==> src/rtl/shift_add_controller_if.sv <==
// Handshake and strobe bundle between the shift-add controller, the system,
// the iteration counter and the multiplier datapath.
// master: controller side. slave: environment side (system, counter, datapath).
interface shift_add_controller_if #(
  parameter int CNT_W = 4
);
  logic             start;
  logic             ready;
  logic             done;
  logic             q0;
  logic             cnt_end;
  logic             cnt_load;
  logic             cnt_en;
  logic             cnt_up_down;
  logic [CNT_W-1:0] cnt_data;
  logic             ld_operands;
  logic             clr_acc;
  logic             acc_add;
  logic             shift_en;

  modport master (
    input  start, q0, cnt_end,
    output ready, done, cnt_load, cnt_en, cnt_up_down, cnt_data,
           ld_operands, clr_acc, acc_add, shift_en
  );

  modport slave (
    output start, q0, cnt_end,
    input  ready, done, cnt_load, cnt_en, cnt_up_down, cnt_data,
           ld_operands, clr_acc, acc_add, shift_en
  );
endinterface

==> src/rtl/shift_add_controller.sv <==
// Control FSM for the shift-add multiplier. Loads the external down-counter
// with WIDTH, then runs WIDTH test/(add)/shift iterations until the counter
// reports zero, and pulses done for one cycle.
// Optional macro FUSED_ADD_SHIFT_EN: drops the ADD state and issues the
// conditional add together with the shift (acc_add = q0 during SHIFT).
//
// state | meaning
// IDLE  | ready, waiting for start
// LOAD  | load counter and operands, clear accumulator
// TEST  | counter at zero -> finish, else choose add or shift on q0
// ADD   | accumulate multiplicand (non-fused build only)
// SHIFT | shift {acc,multiplier} right, decrement counter
// DONE  | one-cycle done pulse, product valid
module shift_add_controller #(
  parameter int WIDTH = 8,
  parameter int CNT_W = 4
) (
  input  logic                   clk,
  input  logic                   rst,
  shift_add_controller_if.master bus
);

  typedef enum logic [2:0] {
    IDLE  = 3'd0,
    LOAD  = 3'd1,
    TEST  = 3'd2,
`ifndef FUSED_ADD_SHIFT_EN
    ADD   = 3'd3,
`endif
    SHIFT = 3'd4,
    DONE  = 3'd5
  } state_t;

  state_t state_q, state_d;

  // Counter always counts down from the operand width.
  assign bus.cnt_up_down = 1'b0;
  assign bus.cnt_data    = CNT_W'(WIDTH);

  // State register; reset returns to IDLE at once, even mid-operation.
  always_ff @(posedge clk or posedge rst) begin
    if (rst) state_q <= IDLE;
    else     state_q <= state_d;
  end

  // Next-state logic and Moore strobe decode.
  always_comb begin
    state_d         = state_q;
    bus.ready       = 1'b0;
    bus.done        = 1'b0;
    bus.cnt_load    = 1'b0;
    bus.cnt_en      = 1'b0;
    bus.ld_operands = 1'b0;
    bus.clr_acc     = 1'b0;
    bus.acc_add     = 1'b0;
    bus.shift_en    = 1'b0;
    case (state_q)
      IDLE: begin
        bus.ready = 1'b1;
        if (bus.start) state_d = LOAD;
      end
      LOAD: begin
        bus.cnt_load    = 1'b1;
        bus.ld_operands = 1'b1;
        bus.clr_acc     = 1'b1;
        state_d         = TEST;
      end
      TEST: begin
        // Counter output is registered, so this sees the post-load or
        // post-decrement value: exactly WIDTH passes before cnt_end.
        if (bus.cnt_end) state_d = DONE;
`ifdef FUSED_ADD_SHIFT_EN
        else             state_d = SHIFT;
`else
        else if (bus.q0) state_d = ADD;
        else             state_d = SHIFT;
`endif
      end
`ifndef FUSED_ADD_SHIFT_EN
      ADD: begin
        bus.acc_add = 1'b1;
        state_d     = SHIFT;
      end
`endif
      SHIFT: begin
`ifdef FUSED_ADD_SHIFT_EN
        // Datapath adds before shifting on the same edge.
        bus.acc_add = bus.q0;
`endif
        bus.shift_en = 1'b1;
        bus.cnt_en   = 1'b1;
        state_d      = TEST;
      end
      DONE: begin
        bus.done = 1'b1;
        state_d  = IDLE;
      end
      default: state_d = IDLE;
    endcase
  end

endmodule

==> src/flat_wrapper.sv <==
// flat-port wrapper written by rule: the top's interface ports become plain ports
module shift_add_controller_flat 
#(
  parameter int WIDTH = 8,
  parameter int CNT_W = 4
)
  (clk, rst, bus_start, bus_q0, bus_cnt_end, bus_ready, bus_done, bus_cnt_load, bus_cnt_en, bus_cnt_up_down, bus_cnt_data, bus_ld_operands, bus_clr_acc, bus_acc_add, bus_shift_en);
  shift_add_controller_if #(.CNT_W(CNT_W)) bus_i ();
  input  logic clk;
  input  logic rst;
  input wire logic [$bits(bus_i.start)-1:0] bus_start;
  input wire logic [$bits(bus_i.q0)-1:0] bus_q0;
  input wire logic [$bits(bus_i.cnt_end)-1:0] bus_cnt_end;
  output wire logic [$bits(bus_i.ready)-1:0] bus_ready;
  output wire logic [$bits(bus_i.done)-1:0] bus_done;
  output wire logic [$bits(bus_i.cnt_load)-1:0] bus_cnt_load;
  output wire logic [$bits(bus_i.cnt_en)-1:0] bus_cnt_en;
  output wire logic [$bits(bus_i.cnt_up_down)-1:0] bus_cnt_up_down;
  output wire logic [$bits(bus_i.cnt_data)-1:0] bus_cnt_data;
  output wire logic [$bits(bus_i.ld_operands)-1:0] bus_ld_operands;
  output wire logic [$bits(bus_i.clr_acc)-1:0] bus_clr_acc;
  output wire logic [$bits(bus_i.acc_add)-1:0] bus_acc_add;
  output wire logic [$bits(bus_i.shift_en)-1:0] bus_shift_en;
  assign bus_i.start = bus_start;
  assign bus_i.q0 = bus_q0;
  assign bus_i.cnt_end = bus_cnt_end;
  assign bus_ready = bus_i.ready;
  assign bus_done = bus_i.done;
  assign bus_cnt_load = bus_i.cnt_load;
  assign bus_cnt_en = bus_i.cnt_en;
  assign bus_cnt_up_down = bus_i.cnt_up_down;
  assign bus_cnt_data = bus_i.cnt_data;
  assign bus_ld_operands = bus_i.ld_operands;
  assign bus_clr_acc = bus_i.clr_acc;
  assign bus_acc_add = bus_i.acc_add;
  assign bus_shift_en = bus_i.shift_en;
  shift_add_controller #(.WIDTH(WIDTH), .CNT_W(CNT_W)) u_core (.clk(clk), .rst(rst), .bus(bus_i));
endmodule
==> config.mk <==
export PLATFORM = asap7
export DESIGN_NAME = shift_add_controller_flat
export DESIGN_NICKNAME = d
export VERILOG_FILES = /design/src/rtl/shift_add_controller_if.sv /design/src/rtl/shift_add_controller.sv /design/src/flat_wrapper.sv
export SDC_FILE = /design/constraint.sdc
export NUM_CORES = 1
export LEC_CHECK = 0
export ABC_AREA = 1
export BUFFER_PORTS_ARGS = -buffer_cell BUFx2_ASAP7_75t_R
export CAP_MARGIN = 20
export CORE_AREA = 1.2 1.2 5.3 5.5
export CORNER = TC
export DETAILED_ROUTE_END_ITERATION = 8
export DIE_AREA = 0 0 6.5 6.7
export GPL_ROUTABILITY_DRIVEN = 0
export PLACE_DENSITY = 0.62
export SETUP_SLACK_MARGIN = 15.0
export SYNTH_ARGS = -nofsm -noshare
export SYNTH_HDL_FRONTEND = slang
export SYNTH_SLANG_ARGS = --single-unit
==> constraint.sdc <==
# times in ps, capacitances in fF
create_clock -name clk -period 241 [get_ports clk]
set_input_delay 48.2 -clock clk [delete_from_list [all_inputs] [get_ports clk]]
set_output_delay 48.2 -clock clk [all_outputs]
set_load 2 [all_outputs]
[Word level (Yosys, flattened, before mapping)]
Cells that the tools add are included.
Word-level totals
  register bits after elaboration: 3
  input bits: 5
  output and inout port bits: 13
  logic and storage cells: 18
Cells by class
  eq/ne operators: 6
  muxes and demuxes: 9
  reductions and logical operators: 2
Operator list (count)
  3-bit one-hot mux with 4 select lines: 1
  3-bit two-way mux: 3
  3-bit by 2-bit == test with 1-bit output, second input constant: 2
  3-bit == test, second input constant: 2
  1-bit two-way mux: 5
  3-bit by 1-bit == test with 1-bit output, second input constant: 1
  3-bit zero test: 1
  2-bit inequality test, second input constant: 1
  2-bit OR reduction: 1

[Depth between registers and ports, before layout]
Gate-level depths: netlist of run 1.
  depth after elaboration: 3
  depth in mapped cells: 5
  gate-level depth less buffers: 4

[Worst setup path before layout of run 1]
OpenSTA, ideal clock, no wires.
  kind: register to output
  from: register u_core.state_q[1]
  to: output port bus_shift_en
  arrival: 157.2 ps
  required time: 192.8 ps
  path slack: 35.6 ps
  stages on the path, launching flop included: 4
  path buffers: 1
  cell sequence: DFFASRHQNx1 NAND2x2 NOR2x2 BUFx2
On the way
  longest elaborated chain between the ends: 2
RTL lines
  start: declaration: RTL line shift_add_controller.sv:34  | state_t state_q, state_d;
  start signal: assignment: RTL line shift_add_controller.sv:43  | else state_q <= state_d;
  3-bit == test
  1-bit two-way mux
  end: declaration: RTL line flat_wrapper.sv:23  | output wire logic [$bits(bus_i.shift_en)-1:0] bus_shift_en;
No other way between the ends.

[Final worst setup path of run 1]
  from: register u_core.state_q[0]
  to: output port bus_ready
On the way
  longest elaborated chain between the ends: 2
RTL lines
  3-bit zero test: RTL line shift_add_controller.sv:57  | case (state_q)
  1-bit two-way mux: RTL line shift_add_controller.sv:57
  end: declaration: RTL line flat_wrapper.sv:14  | output wire logic [$bits(bus_i.ready)-1:0] bus_ready;
No other way between the ends.

==> run summary, run 1 <==
Max rail drop VDD -> 0.00485 V
Biggest regs -> u_core.state_q: 3 flops
Worst Tran Pin Value -> 32.4 ps
Avg Inst Size Synth -> 0.122 µm²
Ys Warns -> 1
Gr ovfl total -> 0
Worst-skew pair later-pin latency -> 34 ps
Crit path cell chain -> BUFx6f > INVx5 > OR3x1 > INVx1 > BUFx3
Worst R2R Path Depth -> 6
Hold WC Path Type -> in2async
Row count -> 15
#FFs+latches synth -> 3
Mean routed wirelength per cell -> 0.857 µm
DRT Pass-1 Iters -> 1
Status -> completed
Leak Pwr -> 6.41 nW
Tcrit/Tclk final -> 0.948
Max reg flops -> 3
Diodes inserted -> 0
TritonCTS Buffers -> 3
Fmax -> 4380 MHz
Root buffer cell -> BUFx2
Slowest Stage Delay on Critical Path -> 56 ps
Starting DRC count in detailed routing -> 0
Hold_buf cts -> 0
Worst path arrival time -> 180 ps
Most frequent cells in the layout -> BUFx3, BUFx2, BUFx6f
Crit Path Class -> reg2out
Top reg by flops -> u_core.state_q
WP data required -> 193 ps
FF-to-FF setup slack -> 58 ps
Drt via density -> 3.82
Reg-to-Reg Start -> u_core.state_q[0]
Die height -> 6.70 µm
First-pass GRT wire length -> 124 µm
Clk sinks -> 3
Final net count -> 67
Commonest non-fill, non-tap cell in the layout -> BUFx3
Fin. Hold Viols -> 0
Share of cells above drive strength 1 -> 0.590
Final setup fails -> 0
Compound-Gate Fraction of Synth Area -> 0.0667
Simple-gate share of the synthesized area -> 0.410
Initial Util -> 0.267
Bufs on Longest Clock Path -> 2
Critical path capture point type -> primary output
Area Growth Syn to Fin -> 71.3%
Pwr Density -> 29600 nW/µm²
Crit path time final -> 228 ps
Grt M2 use -> 0.0403
Vias in the first global route -> 329
RSZ-0062 raised after global routing -> true
H-tree Lvls -> 1
Gr busiest metal -> M2
Routed wire length -> 78 µm
Die footprint -> 43.6 µm²
Max_cap viols -> 0
Main combinational cell family by area after synthesis -> simple AND/OR/NAND/NOR gates
M4 usage -> 0.0204
Total GRT Usage -> 0.0248
Largest net degree at the start of global routing -> 5
Max-slew violation count -> 0
Slowest CP cell -> DFFASRHQNx1
TritonCTS clock tree -> done
Clk_skew -> 1.39 ps
I/O pins -> 18
DRC -> 0
Pwr Total -> 222 µW
Xor/xnor share of the synthesized area -> 0
PortBufs -> 12
Post-Syn Instances -> 36
Die width -> 6.50 µm
CTS clk-pin slew, worst paths -> 10 ps
Post-DP HPWL -> 66.5 µm
Fin Hold WS -> 14.9 ps
Relative slew slack -> 0.899
Synthesized-area fraction occupied by adder cells -> 0
Mapped Area -> 4.37 µm²
CP max FO -> 4
Post-DRT Antenna Nets -> 0
Post-synthesis sequential area ratio -> 0.260
Setup TNS -> 0 ps
GRT M3 Usage -> 0.0381
CP Launch Type -> flip-flop
Core ar. -> 16.4 µm²
End of the worst register-to-register path -> u_core.state_q[0]
Via count -> 348
Synth cell types -> 19
## metal layers
layer	share of wire	wire length (µm)
M7	0	0
M6	0	0
M5	0.12	9
M4	0.14	11
M3	0.37	29
M2	0.35	27
## synth_stat cells, drive strengths merged
| master | count | area [µm²] |
|---|---|---|
| TIELO | 1 | 0.0437 |
| OR3 | 1 | 0.0875 |
| AOI211 | 1 | 0.175 |
| AND3 | 3 | 0.379 |
| NAND3 | 2 | 0.321 |
| BUF | 9 | 0.729 |
| NOR3 | 1 | 0.160 |
| OR2 | 1 | 0.0875 |
| NAND2 | 2 | 0.292 |
| AOI21 | 1 | 0.117 |
| DFFASRHQN | 3 | 1.14 |
| INV | 6 | 0.335 |
| NOR2 | 4 | 0.467 |
| TIEHI | 1 | 0.0437 |
## stage by stage
stage                     std cells  cell area (µm²)  utilization  worst slack [ps]
after floorplan                  42             4.64            -              35.6
final                            91             7.49        0.457              12.5
after CTS                        90             7.20        0.439              10.7
after global placement           77             5.83        0.356              21.9
after detailed placement         77             5.83        0.356              20.3
after global routing             91             7.49        0.457              5.74
## what timing repair did
item	CTS	global route
resized for setup	8	6
setup buffers	9	1
endpoints found under the setup margin	8	6
gates cloned	0	0
pin swaps	4	4
## area by class of cell
type	count	area, µm²
sequential	3	1.14
multi-input combinational	16	2.08
timing repair buffer	24	2.42
clock buffer	4	0.292
tie	8	0.350
tap	30	0.875
inverter	6	0.335
fill	106	8.91
## logic make-up after synthesis
| group | count (synthesis) |
|---|---|
| buf+inv | 15 |
| simple gates | 14 |
| flops | 3 |
| compound gates | 2 |
| other cells | 2 |
## power by group
group / internal (mW) / switching (mW) / total, mW
Sequential: 0.0241 / 0.00448 / 0.0286
Clock: 0.0165 / 0.00755 / 0.0241
Combinational: 0.0934 / 0.0754 / 0.169
Total: 0.134 / 0.0874 / 0.222
## critical path: cells and delay by family, from the launching register on
family	cells	cell delay, ps
buffers and inverters	4	59
and+or+nand+nor	1	29
DFF	1	56
## worst max-delay path by stage
stage | cells after the start | from | end | slack, ps
final | 5 | u_core.state_q[0] | bus_ready | 13
after global routing | 5 | u_core.state_q[0] | bus_ready | 6
after CTS | 5 | u_core.state_q[0] | bus_ready | 11
after detailed placement | 4 | u_core.state_q[1] | bus_ready | 20
after global placement | 4 | u_core.state_q[1] | bus_ready | 22
after floorplan | 3 | u_core.state_q[1] | bus_shift_en | 36
No activity file was read; power rests on OpenSTA's default activity.
==> run 2: changes to the inputs <==
Settings changed: ABC_AREA 1 to 0, PLACE_DENSITY 0.62 to 0.54.
==> run 2 against run 1 <==
  * Worst hold slack got worse by 0.25 ps
  * Via count fell by 10%
  * Utilization fell by 8.9 points
  * Maximum frequency rose by 0.15%
  * Power fell by 28%
==> run summary, run 2 <==
CP max FO -> 6
Max_cap viols -> 0
Mean routed wirelength per cell -> 0.988 µm
Dominant cell type by area after synthesis -> DFFASRHQNx1
Final core occ -> 0.368
Worst Setup SP -> u_core.state_q[2]
Worst-skew pair later-pin latency -> 34 ps
RSZ-0062 raised after global routing -> true
Crit path time final -> 228 ps
Die height -> 6.70 µm
WP data required -> 193 ps
Avg Inst Size Synth -> 0.109 µm²
Relative slew slack -> 0.809
Pwr Density -> 26400 nW/µm²
Commonest non-fill, non-tap cell in the layout -> BUFx2
Top_reg_cell synth -> DFFASRHQNx1
Root buffer cell -> BUFx2
Crit Path Class -> reg2out
P_sw -> 57.8 µW
Biggest regs -> u_core.state_q: 3 flops
Synth area leaders -> DFFASRHQNx1, BUFx2, AND3x2
Top reg by flops -> u_core.state_q
Die width -> 6.50 µm
Starting DRC count in detailed routing -> 0
Most frequent cells in the layout -> BUFx2, BUFx3, TIELOx1, TIEHIx1, BUFx6f
Most frequent cells after synthesis -> BUFx2, AND3x1, AND3x2, DFFASRHQNx1
FFs w/ async S/R, synth -> 1.00
Register Area -> 1.14 µm²
Comb pwr share -> 0.653
Post-DP HPWL -> 63.3 µm
Top-count cell post-synth -> BUFx2
Top cell type's share of synthesized area -> 0.348
Initial Util -> 0.199
Post-synthesis sequential area ratio -> 0.348
Clk sinks -> 3
Ys Warns -> 1
CTS clk-pin slew, worst paths -> 10 ps
First-pass GRT wire length -> 117 µm
PortBufs -> 12
CP Capture Point -> bus_shift_en
Via count -> 312
FF-to-FF setup slack -> 60 ps
DRC -> 0
Multi-input logic area -> 1.39 µm²
Max reg flops -> 3
Worst path arrival time -> 180 ps
Total GRT Usage -> 0.0239
Status -> completed
Largest net degree at the start of global routing -> 7
Leak Pwr -> 5.07 nW
H-tree Lvls -> 1
Core ar. -> 16.4 µm²
Max-slew violation count -> 0
Hold_buf cts -> 0
Post-DRT Antenna Nets -> 0
Fmax -> 4380 MHz
Row count -> 15
Vias in the first global route -> 318
Max rail drop VDD -> 0.00517 V
Final net count -> 56
Sequential fraction of design power -> 0.196
Diodes inserted -> 0
CP Launch Type -> flip-flop
Post-Syn Instances -> 30
Drt via density -> 3.90
DRT Pass-1 Iters -> 1
Mapped Area -> 3.27 µm²
I/O pins -> 18
Die footprint -> 43.6 µm²
Share of cells above drive strength 1 -> 0.620
Final setup fails -> 0
Switching Fraction -> 0.362
Hold WC Path Type -> in2async
Gr ovfl total -> 0
Cell-internal power -> 102 µW
Clk_skew -> 1.18 ps
End of the worst register-to-register path -> u_core.state_q[1]
Clk network pwr share -> 0.151
Tcrit/Tclk final -> 0.947
Reg-to-Reg Start -> u_core.state_q[0]
Synth cell types -> 15
Fin. Hold Viols -> 0
Fillers -> 101
Critical path capture point type -> primary output
Routed wire length -> 79 µm
Bufs on Longest Clock Path -> 2
TritonCTS Buffers -> 3
Setup TNS -> 0 ps
Worst R2R Path Depth -> 4
Worst Tran Pin Value -> 61.0 ps
#FFs+latches synth -> 3
Area Growth Syn to Fin -> 84.8%
TritonCTS clock tree -> done
run 2: area by class of cell:
| type | instances | share of cell area |
|---|---|---|
| Tie cell | 8 | 0.0580 |
| Clock buffer | 4 | 0.0483 |
| Timing Repair Buffer | 18 | 0.283 |
| Multi-Input combinational cell | 12 | 0.229 |
| Inverter | 5 | 0.0483 |
| Tap cell | 30 | 0.145 |
| Sequential cell | 3 | 0.188 |
run 2: what timing repair did:
action / CTS / global route
setup buffers: 5 / 1
endpoints found under the setup margin: 7 / 8
pin swaps: 1 / 1
resized for setup: 8 / 6
run 2: cells by family after synthesis:
kind of cell,after synthesis,synth area share
buffers and inverters,13,0.263
and+or+nand+nor,10,0.295
DFF,3,0.348
AOI/OAI and AO/OA,2,0.0670
other,2,0.0268
run 2: worst max-delay path, stage by stage (launching register included):
cell	delay (ps)
DFFASRHQNx1	79
INVx2	18
AND3x4	30
BUFx6f	17
run 2: worst min-delay path by stage:
stage / end / slack, ps
detailed placement: u_core.state_q[2] / 52
global placement: u_core.state_q[0] / 52
CTS: u_core.state_q[1] / 15
floorplan: u_core.state_q[0] / 34
finish: u_core.state_q[1] / 15
global route: u_core.state_q[2] / 14
run 2: through the flow:
stage / total power, mW / hold slack, ps / worst slack (ps) / instances / cell area, µm²
after global placement: 0.0996 / 51.7 / 38.9 / 70 / 4.69
final: 0.159 / 14.6 / 12.9 / 80 / 6.04
after global routing: 0.166 / 14.5 / 7.31 / 80 / 6.04
after detailed placement: 0.0996 / 51.9 / 40.0 / 70 / 4.69
after CTS: 0.150 / 15.0 / 11.8 / 79 / 5.74
after floorplan: 0.0837 / 33.7 / 44.3 / 36 / 3.53
run 2: power groups by stage:
stage | clock network [mW] | logic [mW] | registers [mW]
after floorplan | 0 | 0.0495 | 0.0341
final | 0.0240 | 0.104 | 0.0313
after detailed placement | 0 | 0.0632 | 0.0364
after global placement | 0 | 0.0631 | 0.0365
after global routing | 0.0252 | 0.109 | 0.0321
after CTS | 0.0243 | 0.0945 | 0.0311
run 2: layer usage:
layer  global-route usage  vias up  wire length, µm  part of all wire
M1                      -      120                -                 -
M4                0.00970       13                8              0.10
M5                 0.0391        0               12              0.15
M6                      0        0                0                 0
M2                 0.0342      157               24              0.30
M7                      0        -                0                 0
M3                 0.0396       22               34              0.43
==> run 3: changes to the inputs <==
--- a/constraint.sdc
+++ b/constraint.sdc
@@ -4,2 +4,2 @@
 set_output_delay 48.2 -clock clk [all_outputs]
-set_load 2 [all_outputs]
+set_load 5 [all_outputs]
==> run 3 against run 2 <==
  * Global-route usage increased by 0.068 points
  * Via count decreased by 1.6%
  * Utilization increased by 1.3 points
  * Final cell count increased by 1.3%
  * Clock skew decreased by 0.090 ps
  * Critical path type unchanged
  * Die area unchanged
  * Largest power group unchanged
==> run summary, run 3 (same netlist as run 2, synthesis figures left out) <==
Row count -> 15
Reg-to-Reg Start -> u_core.state_q[1]
Post-DP HPWL -> 63.3 µm
Worst-skew pair later-pin latency -> 34 ps
Via count -> 307
Fmax -> 4340 MHz
Worst Setup SP -> u_core.state_q[2]
Leak Pwr -> 5.51 nW
Total GRT Usage -> 0.0246
Max rail drop VDD -> 0.00663 V
Fillers -> 101
DRT Pass-1 Iters -> 2
TritonCTS Buffers -> 3
Status -> completed
Max_cap viols -> 0
Largest net degree at the start of global routing -> 7
Hold WC Path Type -> in2async
M2 WL -> 24 µm
H-tree Lvls -> 1
Bufs on Longest Clock Path -> 2
CP Launch Type -> flip-flop
Die width -> 6.50 µm
I/O pins -> 18
Register Area -> 1.14 µm²
Final net count -> 57
Final instance area -> 6.25 µm²
RSZ-0062 raised after global routing -> true
Relative slew slack -> 0.810
Multi-input logic area -> 1.39 µm²
Share of cells above drive strength 1 -> 0.627
End of the worst register-to-register path -> u_core.state_q[1]
Tcrit/Tclk final -> 0.956
Die height -> 6.70 µm
TritonCTS clock tree -> done
Clk sinks -> 3
Core ar. -> 16.4 µm²
Most frequent cells in the layout -> BUFx3, BUFx2, BUFx6f
Post-placement cell count -> 70
Placed cell area -> 4.69 µm²
Starting DRC count in detailed routing -> 4
FF-to-FF setup slack -> 58 ps
Initial Util -> 0.199
Critical path capture point type -> primary output
Worst path arrival time -> 182 ps
Worst R2R Path Depth -> 5
Vias in the first global route -> 328
First-pass GRT wire length -> 123 µm
Post-DRT Antenna Nets -> 0
Die footprint -> 43.6 µm²
Gr ovfl total -> 0
Drt via density -> 3.79
Crit Path Class -> reg2out
Commonest non-fill, non-tap cell in the layout -> BUFx3
Pwr Total -> 191 µW
Crit path time final -> 230 ps
Routed wire length -> 80 µm
DRC -> 0
Top reg by flops -> u_core.state_q
Pwr Density -> 30500 nW/µm²
Fin. Hold Viols -> 0
Mean routed wirelength per cell -> 0.988 µm
CP max FO -> 6
Root buffer cell -> BUFx2
WL M3 -> 34 µm
CTS clk-pin slew, worst paths -> 9 ps
Clk_skew -> 1.09 ps
Hold_buf cts -> 0
Max reg flops -> 3
Max-slew violation count -> 0
Final setup fails -> 0
Final core occ -> 0.381
Biggest regs -> u_core.state_q: 3 flops
M4 Routed Length -> 9 µm
PortBufs -> 12
WP data required -> 193 ps
Post-Layout Cell Count -> 81
Area Growth Syn to Fin -> 91.5%
Worst Tran Pin Value -> 60.8 ps
Diodes inserted -> 0
Setup TNS -> 0 ps
## run 3: cell count changes in the layout (fill, tap and decap cells not counted), sizes merged
cell	delta
BUF	+1
## run 3: how the worst max path moves through the flow
stage                                 end  slack [ps]  cells past startpoint
final                          bus_cnt_en          11                      3
after global routing             bus_done           5                      3
after global placement        bus_clr_acc          32                      3
after CTS                      bus_cnt_en           9                      3
after detailed placement  bus_ld_operands          34                      3
after floorplan              bus_cnt_load          27                      3
## run 3: area by class of cell
| cell class | count | area share |
|---|---|---|
| tie cells | 8 | 0.0559 |
| multi-input cells | 12 | 0.221 |
| flip-flops and latches | 3 | 0.182 |
| repair buffers | 19 | 0.308 |
| clock buffers | 4 | 0.0466 |
| inverters | 5 | 0.0466 |
| well taps | 30 | 0.140 |
## run 3: critical path: stages, from the launching register on
cell and delay [ps]:
DFFASRHQNx1 79, INVx2 18, AND3x4 30, BUFx6f 20
## run 3: through the flow
step / hold slack, ps / setup slack (ps)
2_1_floorplan: 33.7 / 27.2
6_report: 14.8 / 10.6
3_3_place_gp: 51.7 / 32.4
4_1_cts: 15.0 / 9.34
5_1_grt: 14.5 / 4.59
3_5_place_dp: 51.9 / 33.5
## run 3: report_power, final
group          internal [mW]  leakage, nW  switching (mW)  total [mW]
Clock                 0.0165        0.273         0.00764      0.0242
Combinational         0.0711         4.74          0.0643       0.135
Sequential            0.0233        0.490         0.00802      0.0314
Total                  0.111         5.51          0.0799       0.191
## run 3: layer usage
metal | share of wire | vias up | global-route usage
M1 | - | 122 | -
M2 | 0.30 | 147 | 0.0360
M3 | 0.43 | 25 | 0.0404
M4 | 0.11 | 13 | 0.00970
M5 | 0.15 | 0 | 0.0401
M6 | 0 | 0 | 0
M7 | 0 | - | 0
## run 3: what timing repair did
action / in CTS / in global routing
resized for setup: 17 / 3
setup endpoints to repair: 7 / 8
endpoints found under the hold margin: 0 / 0
setup buffers: 5 / 2
pin swaps: 2 / 0
